===== src/rtl/seq_detect_param.sv =====
// seq_detect_param
// Moore serial-pattern detector with a runtime-loaded pattern, a runtime
// length, and a runtime overlap mode. It samples one bit per enabled cycle,
// pulses y for one cycle when the most recent len bits equal the pattern,
// and keeps a saturating count of matches.
//
// Ports
//   clk          rising-edge clock
//   rst          synchronous active-high reset; overrides all other inputs
//   en           sample x this cycle
//   x            serial data bit
//   cfg_load     strobe: capture cfg_pattern / cfg_len / cfg_overlap
//   cfg_pattern  pattern; bit len-1 is received first, bit 0 last
//   cfg_len      active length (clamped to MAX_LEN; 0 disables detection)
//   cfg_overlap  1 = overlapping detection, 0 = non-overlapping
//   cnt_clr      clear match_count (a clear coincident with a hit gives 1)
//   y            registered one-cycle match pulse
//   match_count  saturating match counter
//   count_sat    registered flag, high while match_count is all ones
//
// Detection state is the fill level of the history register:
//   state      | meaning
//   fill = 0   | no valid bits (after reset, load, or a non-overlapping hit)
//   0<fill<len | collecting bits, no match possible yet
//   fill >= len| last len bits are valid and are compared on every sample
module seq_detect_param #(
   parameter int                 MAX_LEN     = 8,
   parameter int                 LEN_W       = 4,
   parameter int                 CNT_W       = 8,
   parameter logic [MAX_LEN-1:0] RST_PATTERN = MAX_LEN'(8'b0011_0101),
   parameter int                 RST_LEN     = 6,
   parameter logic               RST_OVERLAP = 1'b0
) (
   input  logic               clk,
   input  logic               rst,
   input  logic               en,
   input  logic               x,
   input  logic               cfg_load,
   input  logic [MAX_LEN-1:0] cfg_pattern,
   input  logic [LEN_W-1:0]   cfg_len,
   input  logic               cfg_overlap,
   input  logic               cnt_clr,
   output logic               y,
   output logic [CNT_W-1:0]   match_count,
   output logic               count_sat
);

   logic [MAX_LEN-1:0] hist;
   logic [MAX_LEN-1:0] hist_n;
   logic [MAX_LEN-1:0] pat;
   logic [MAX_LEN-1:0] mask;
   logic [LEN_W-1:0]   fill;
   logic [LEN_W-1:0]   fill_inc;
   logic [LEN_W-1:0]   len;
   logic [LEN_W-1:0]   len_ld;
   logic               ovl;
   logic               hit;
   logic [CNT_W-1:0]   count_n;

   always_comb begin
      hist_n   = {hist[MAX_LEN-2:0], x};
      fill_inc = (fill == LEN_W'(MAX_LEN)) ? fill : fill + 1'b1;

      // Compare only the low len bits of history against the pattern.
      mask = '0;
      for (int i = 0; i < MAX_LEN; i++) begin
         mask[i] = (LEN_W'(i) < len);
      end

      hit = en && !cfg_load && (len != '0) && (fill_inc >= len) &&
            (((hist_n ^ pat) & mask) == '0);

      count_n = match_count;
      if (hit) begin
         if (cnt_clr)
            count_n = CNT_W'(1);
         else if (!(&match_count))
            count_n = match_count + 1'b1;
      end else if (cnt_clr) begin
         count_n = '0;
      end

      len_ld = (cfg_len > LEN_W'(MAX_LEN)) ? LEN_W'(MAX_LEN) : cfg_len;
   end

   always_ff @(posedge clk) begin
      if (rst) begin
         hist        <= '0;
         fill        <= '0;
         y           <= 1'b0;
         match_count <= '0;
         count_sat   <= 1'b0;
         pat         <= RST_PATTERN;
         len         <= LEN_W'(RST_LEN);
         ovl         <= RST_OVERLAP;
      end else begin
         match_count <= count_n;
         count_sat   <= &count_n;
         if (cfg_load) begin
            pat  <= cfg_pattern;
            len  <= len_ld;
            ovl  <= cfg_overlap;
            hist <= '0;
            fill <= '0;
            y    <= 1'b0;
         end else if (en) begin
            hist <= hist_n;
            // Non-overlapping: a hit consumes all valid bits, but the bit
            // sampled in the following (y-high) cycle is still taken.
            fill <= (hit && !ovl) ? '0 : fill_inc;
            y    <= hit;
         end else begin
            y <= 1'b0;
         end
      end
   end

endmodule

===== config.mk =====
export PLATFORM = ihp-sg13g2
export DESIGN_NAME = seq_detect_param
export DESIGN_NICKNAME = d
export VERILOG_FILES = /design/src/rtl/seq_detect_param.sv
export SDC_FILE = /design/constraint.sdc
export NUM_CORES = 1
export LEC_CHECK = 0
export BUFFER_PORTS_ARGS = -buffer_cell sg13g2_buf_4
export CORE_UTILIZATION = 30
export DETAILED_ROUTE_END_ITERATION = 6
export PLACE_DENSITY_LB_ADDON = 0.3
export SYNTH_ARGS = -nofsm -noshare
export SYNTH_HDL_FRONTEND = slang
export SYNTH_SLANG_ARGS = --single-unit

===== constraint.sdc =====
create_clock -name clk -period 4 [get_ports clk]
set_input_delay 0.6 -clock clk [delete_from_list [all_inputs] [get_ports clk]]
set_output_delay 0.6 -clock clk [all_outputs]
set_load 0.05 [all_outputs]

==> results of run 1 <==
[logic make-up after synthesis]
logic type / after synthesis
other: 1
buffers and inverters: 19
DFF: 34
muxes: 6
xor gates and xnor gates: 12
and+or+nand+nor: 93
AOI/OAI and AO/OA: 43
[per-layer routing]
layer / part of all wire / vias up / GRT usage
Metal5: 0 / - / 0
Metal3: 0.45 / 9 / 0.0716
Metal1: - / 861 / -
Metal2: 0.54 / 660 / 0.108
Metal4: 0.0075 / 0 / 0
[power by group through the flow]
stage / sequential (uW) / combinational, uW / clock, uW
6_report: 468 / 42.8 / 174
2_1_floorplan: 472 / 28.7 / 0
3_3_place_gp: 473 / 42.4 / 0
3_5_place_dp: 473 / 42.7 / 0
4_1_cts: 468 / 42.9 / 180
5_1_grt: 468 / 47.9 / 194
[final cells by class]
| class | count | area (um2) |
|---|---|---|
| clock inverter | 6 | 32.7 |
| clock buffer | 9 | 131 |
| tie | 34 | 247 |
| inverter | 7 | 38.1 |
| timing repair buffer | 40 | 494 |
| fill | 702 | 6640 |
| sequential | 34 | 1670 |
| multi-input combinational | 154 | 1530 |
[worst paths after layout]
check | to | slack (ps)
setup / recovery | count_sat | 2020
setup reg to reg | count_sat | 2020
hold / removal | pat[3] | 320
hold reg to reg | pat[3] | 320
[synthesized netlist by cell type (all sizes together)]
master	count
nor2b	4
and4	4
mux2	6
a221oi	3
a22oi	7
a21o	2
or2	8
tiehi	1
nand2	31
nor4	2
and3	4
or3	1
buf	12
dfrbpq	34
nand2b	6
inv	7
nand3	4
nand4	6
xor2	7
and2	6
a21oi	23
nor2	10
xnor2	5
nor3	7
o21ai	8
[state kept, by name, summed over array words and instances (netlist names)]
name and flops:
match_count 8, pat 8, hist 7, fill 4, len 4, count_sat 1, ovl 1, y 1
[critical path: stages (launching register included)]
cell	delay (ps)
dfrbpq_1	230
buf_1	160
nand3_1	170
xnor2_1	150
nand4_1	140
a221oi_1	410
and2_1	190
buf_1	160
nand3_1	110
a221oi_1	130
[metrics by stage]
| step | utilization | total power [uW] | cells | hold WS (ps) |
|---|---|---|---|---|
| 2_1_floorplan | - | 500 | 241 | 291 |
| 3_3_place_gp | 0.369 | 515 | 269 | 306 |
| 3_5_place_dp | 0.369 | 516 | 269 | 314 |
| 4_1_cts | 0.384 | 691 | 284 | 328 |
| 5_1_grt | 0.384 | 710 | 284 | 340 |
| 6_report | 0.384 | 684 | 284 | 322 |
==> impl_metrics.ini, run 1 <==
[outcome]
status = finished clean

[sta]
skew_ps = 8.85
slew_headroom = 0.824
max_freq_mhz = 506
post-route-min-period_ps = 1980
drv_fanout = 0
hold_viol = 0
fin_setup_tns_ps = 0
fin_crit_sh = 0.494
tightest_slew_ps = 440
slew_violations = 0
grt_setup_unrepaired = false
finalWorstSetupSlack_ps = 2020
setup_viol = 0

[detailed_routing]
ant_nets = 0
drc = 0
drt-wirelength-per-cell_um = 20.7
drt-metal2-wl_um = 3200
drt_iter0_drc = 67
metal4_length_um = 44
vias_per_cell = 5.39
firstDrtPassIters = 4
wirelength_um = 5890
vias = 1530
wl_metal3_um = 2650

[placed_design]
hpwl_um = 4520
placed_area_um2 = 3980
pre_cts_slack_ps = 1950
gp_congestion = 0.483
portBuffers = 28

[clocking]
ctsResizeCount = 0
cts_buffers = 9
clock_path_buffers = 2
hold_buffers = 0
cts_setup_buffers = 0
path_clk_slew_ps = 40
htreeDepth = 3
cts_root_buffer = buf_4
clkLatencyLatePin_ps = 230
numClockSinks = 34
cts_tree = done

[synth]
synth.mux.area_fraction = 0.0322
ys_seq_area_frac = 0.492
netlist.area_leader.share = 0.492
synthSimpleGateAreaFrac = 0.243
synth_xor_area_frac = 0.0515
synth_comb_area_leader = simple AND/OR/NAND/NOR gates
syn_inst = 208
yosys-top-cells-area = dfrbpq_1 49%, nand2_1 6.6%, a21oi_1 6.2%
ys_ff_latch = 34
yosysUniqueCellTypes = 27
avgSynthCellArea_um2 = 16.3
synth_largest_area_cell = dfrbpq_1
ys_warn_count = 1
syn-cell-area_um2 = 3380
synth_compound_area_frac = 0.126

[global_routing]
first_global_vias = 1560
grt_usage = 0.0439
antenna_found_initial = 0
grt_max_degree = 9
grt_pass1_wl_um = 9470
overflow = 0

[floorplanning]
io_pins = 29
die_h_um = 141
fp.dieW_um = 141
die-area_um2 = 19900
rows = 27
placeableCoreArea_um2 = 10800
nWellTaps = 0
initial_utilization = 0.314

[setup_path]
rr_worst_depth = 9
critPathKind = register to register
cp-end-kind = register
path_max_fanout = 8
crit_required_ps = 4090
cp-start-kind = register
regToRegStartpoint = fill[1]
worstPathArrival_ps = 2060
crit_path_start = fill[1]

[pwr]
seqPwrFrac = 0.684
leakagePower_uw = 0.429
peakVddDrop_v = 0.00108
combPwrFrac = 0.063
power_density_nw_per_um2 = 165
intPower_uw = 571
p_sw_uw = 112
p_sw_frac = 0.164
clkPwrFrac = 0.254

[min_path]
hp-class = register to register
hold_start = pat[3]
whs_path_depth = 2

[layout]
drive_gt1_frac = 0.130
final_cell_mix = 37 x buf_4, 34 x dfrbpq_1, 34 x tiehi, 31 x nand2_1, 23 x a21oi_1
diodes = 0
nNetsFinal = 299
syn_to_final_growth_pct = 22.4
layout_commonest_cell = buf_4
finalInstanceArea_um2 = 4140

[job]
maxCapViolCount = 0
Power figures use the tool's default switching activity.
==> inputs of run 2 (changes only) <==
- clock period: 4 -> 2 ns (I/O delays scaled with it)
==> impl_metrics.ini, run 2 (synthesis results as in run 1) <==
[clocking]
clock_path_buffers = 2
numClockSinks = 34
cts_root_buffer = buf_4
cts_buffers = 9
cts_tree = done
path_clk_slew_ps = 40
htreeDepth = 3
clkLatencyLatePin_ps = 240
hold_buffers = 0
cts_setup_buffers = 0
ctsResizeCount = 0

[layout]
fillers = 689
drive_gt1_frac = 0.129
syn_to_final_growth_pct = 22.8
diodes = 0
layout_commonest_cell = buf_4
final_cell_mix = 37 x buf_4, 34 x dfrbpq_1, 34 x tiehi, 31 x nand2_1, 23 x a21oi_1
nNetsFinal = 301
biggestRegsByFlops = match_count: 8 flops, pat: 8 flops, hist: 7 flops

[global_routing]
grt_usage = 0.0449
grtUsagemetal3 = 0.0700
grt_pass1_wl_um = 9560
first_global_vias = 1613
grt_max_degree = 9
antenna_found_initial = 0
gr-usage-metal2 = 0.114
overflow = 0
grt_busiest_layer = Metal2
gr-usage-metal4 = 0.00140

[detailed_routing]
drc = 0
ant_nets = 0
vias = 1522
drt-wirelength-per-cell_um = 20.4
vias_per_cell = 5.32
firstDrtPassIters = 4
drt_iter0_drc = 77
wirelength_um = 5820

[floorplanning]
initial_utilization = 0.314
rows = 27
die-area_um2 = 19900
io_pins = 29
die_h_um = 141
fp.dieW_um = 141
placeableCoreArea_um2 = 10800
nWellTaps = 0

[sta]
fin_setup_tns_ps = 0
post-route-min-period_ps = 1720
drv_fanout = 0
holdWs_ps = 217
fin_crit_sh = 0.859
slew_violations = 0
grt_setup_unrepaired = false
slew_headroom = 0.913
hold_viol = 0
setup_viol = 0
max_freq_mhz = 582
tightest_slew_ps = 218
skew_ps = 5.58
finalWorstSetupSlack_ps = 281

[min_path]
hold_start = rst
hp-class = input pin to register

[placed_design]
hpwl_um = 4590
portBuffers = 28
pre_cts_slack_ps = 298
gp_congestion = 0.481

[pwr]
power_density_nw_per_um2 = 328
intPower_uw = 1140
peakVddDrop_v = 0.00399
leakagePower_uw = 0.430
p_sw_frac = 0.162
p_sw_uw = 221
combPwrFrac = 0.062
seqPwrFrac = 0.687
clkPwrFrac = 0.251

[job]
maxCapViolCount = 0

[setup_path]
ff2ff_setup_slack_ps = 280
cp-start-kind = register
crit_required_ps = 2100
critPathKind = register to register
worstPathArrival_ps = 1820
crit_path_start = fill[0]
path_max_fanout = 7
regToRegStartpoint = fill[0]
cp-end-kind = register

[outcome]
status = finished clean
==> run 2: metrics by stage <==
| step | instance area (um2) | cells | utilization | power [uW] |
|---|---|---|---|---|
| after global routing | 4150 | 286 | 0.386 | 1420 |
| after global placement | 3990 | 271 | 0.370 | 1030 |
| after CTS | 4150 | 286 | 0.386 | 1380 |
| final | 4150 | 286 | 0.386 | 1360 |
| after floorplan | 3620 | 241 | - | 1000 |
| after detailed placement | 3990 | 271 | 0.370 | 1030 |
==> run 2: power by group through the flow <==
| stage | logic [uW] | clock network (uW) | registers, uW |
|---|---|---|---|
| floorplan | 57.3 | 0 | 943 |
| global placement | 84.1 | 0 | 947 |
| detailed placement | 84.3 | 0 | 948 |
| CTS | 84.7 | 355 | 937 |
| global route | 96.1 | 388 | 938 |
| finish | 84.5 | 342 | 937 |
==> run 2: worst max-delay path, cell delays in order, from the launching register on <==
cell      delay, ps
dfrbpq_1        220
buf_1           170
nand2_1         130
a221oi_1        170
o21ai_1          80
a221oi_1        230
buf_1           180
xor2_1          130
nand4_1         130
a221oi_1        150
==> run 2: final timing paths <==
kind | to | cells past startpoint
setup / recovery | count_sat | 9
hold / removal | pat[3] | 2
setup reg to reg | count_sat | 9
hold reg to reg | hist[6] | 2
==> run 2: per-layer routing <==
metal	routed length [um]	part of all wire	vias up
Metal2	3160	0.54	647
Metal1	-	-	866
Metal4	67	0.012	0
Metal5	0	0	-
Metal3	2600	0.45	9
==> run 2: layout make-up <==
| class | instances | area [um2] | area share |
|---|---|---|---|
| clock buffer | 9 | 131 | 0.0314 |
| sequential | 34 | 1670 | 0.401 |
| clock inverter | 6 | 32.7 | 0.00786 |
| inverter | 7 | 38.1 | 0.00917 |
| multi-input combinational | 154 | 1530 | 0.369 |
| tie | 34 | 247 | 0.0594 |
| timing repair buffer | 42 | 508 | 0.122 |
==> inputs of run 3 (changes only) <==
- CORE_MARGIN: unset -> 35
- PLACE_DENSITY_LB_ADDON: 0.3 -> 0.25
==> impl_metrics.ini, run 3 (synthesis results as in run 1) <==
[clocking]
cts_tree = done
ctsResizeCount = 0
clock_path_buffers = 2
cts_buffers = 9
path_clk_slew_ps = 50
cts_setup_buffers = 0
numClockSinks = 34
hold_buffers = 0
htreeDepth = 3
cts_root_buffer = buf_4
clkLatencyLatePin_ps = 230

[sta]
hold_viol = 0
max_freq_mhz = 595
slew_headroom = 0.915
drv_fanout = 0
post-route-min-period_ps = 1680
fin_crit_sh = 0.840
setup_viol = 0
grt_setup_unrepaired = false
holdWs_ps = 221
fin_setup_tns_ps = 0
skew_ps = 7.07
slew_violations = 0
tightest_slew_ps = 213

[detailed_routing]
wirelength_um = 6570
drc = 0
ant_nets = 0
vias = 1566
drt-wirelength-per-cell_um = 23.0
drt_iter0_drc = 25
vias_per_cell = 5.48
firstDrtPassIters = 4

[floorplanning]
rows = 27
die_h_um = 176
initial_utilization = 0.313
die-area_um2 = 31000
io_pins = 29
nWellTaps = 0
placeableCoreArea_um2 = 10800
fp.dieW_um = 176

[placed_design]
gp_congestion = 0.487
hpwl_um = 5210
portBuffers = 28
placed_area_um2 = 3990

[setup_path]
cp_slowest_cell = dfrbpq_1
path_max_fanout = 6
critPathKind = register to register
cp_common_cell = a221oi_1
crit_chain = buf_1, nand2_1, a221oi_1, o21ai_1, a221oi_1, buf_1, xor2_1, nand4_1, a221oi_1
cp_slowest_stage_delay_ps = 240
path_buf_inv = 2
crit_required_ps = 2080
cp-start-kind = register
path_delay_family = compound AO/OA/AOI/OAI gates
worstPathArrival_ps = 1760
cp-end-kind = register

[pwr]
p_sw_uw = 222
power_uw = 1370
intPower_uw = 1140
leakagePower_uw = 0.426
combPwrFrac = 0.063
power_density_nw_per_um2 = 329
p_sw_frac = 0.163
peakVddDrop_v = 0.00269
seqPwrFrac = 0.686
clkPwrFrac = 0.252

[layout]
syn_to_final_growth_pct = 22.8
diodes = 0
nNetsFinal = 301
biggestRegsByFlops = match_count: 8 flops, pat: 8 flops, hist: 7 flops
drive_gt1_frac = 0.129
finalInstanceArea_um2 = 4150
layout_commonest_cell = buf_4
final_cell_mix = 37 x buf_4, 34 x dfrbpq_1, 34 x tiehi, 31 x nand2_1, 23 x a21oi_1

[global_routing]
antenna_found_initial = 0
grtUsagemetal3 = 0.0486
grt_max_degree = 9
overflow = 0
first_global_vias = 1695
gr-usage-metal4 = 0
gr-usage-metal2 = 0.0762
grt_pass1_wl_um = 10700
grt_busiest_layer = Metal2
grt_usage = 0.0305

[outcome]
status = finished clean

[job]
maxCapViolCount = 0

[min_path]
hp-class = input pin to register
run 3: cell counts in the layout (fill, tap and decap cells not counted):
Identical to the previous run, type by type.
run 3: power by group through the flow:
stage               clock [uW]  combinational, uW  sequential [uW]
floorplan                    0               57.3              943
global placement             0               85.2              947
detailed placement           0               85.6              947
CTS                        359               86.3              936
global route               388               96.4              937
finish                     343               85.7              936
run 3: path summary, 6_finish.rpt:
path / start / endpoint / slack (ps) / cells past startpoint
setup / recovery: fill[1] / count_sat / 320 / 9
hold reg to reg: pat[3] / pat[3] / 320 / 2
setup reg to reg: fill[1] / count_sat / 320 / 9
hold / removal: rst / pat[3] / 220 / 2
run 3: worst reg2reg max path, stage by stage, from the launching register on:
cell and delay [ps]:
dfrbpq_1 240, buf_1 160, nand2_1 130, a221oi_1 170
o21ai_1 80, a221oi_1 220, buf_1 160, xor2_1 120
nand4_1 120, a221oi_1 140
run 3: cell type report:
class / instances / area (um2)
Timing Repair Buffer: 42 / 508
Fill cell: 731 / 6670
Sequential cell: 34 / 1670
Clock buffer: 9 / 131
Tie cell: 34 / 247
Inverter: 7 / 38.1
Clock inverter: 6 / 32.7
Multi-Input combinational cell: 154 / 1530
run 3: per-stage QoR:
step / cells / setup WS, ps / utilization
4_1_cts: 286 / 311 / 0.384
3_3_place_gp: 271 / 377 / 0.369
2_1_floorplan: 241 / 494 / -
5_1_grt: 286 / 107 / 0.384
6_report: 286 / 320 / 0.384
3_5_place_dp: 271 / 337 / 0.369
run 3: layer usage:
layer,share of wire,routed length (um)
Metal5,0.0014,9
Metal4,0.011,71
Metal3,0.44,2870
Metal2,0.55,3620
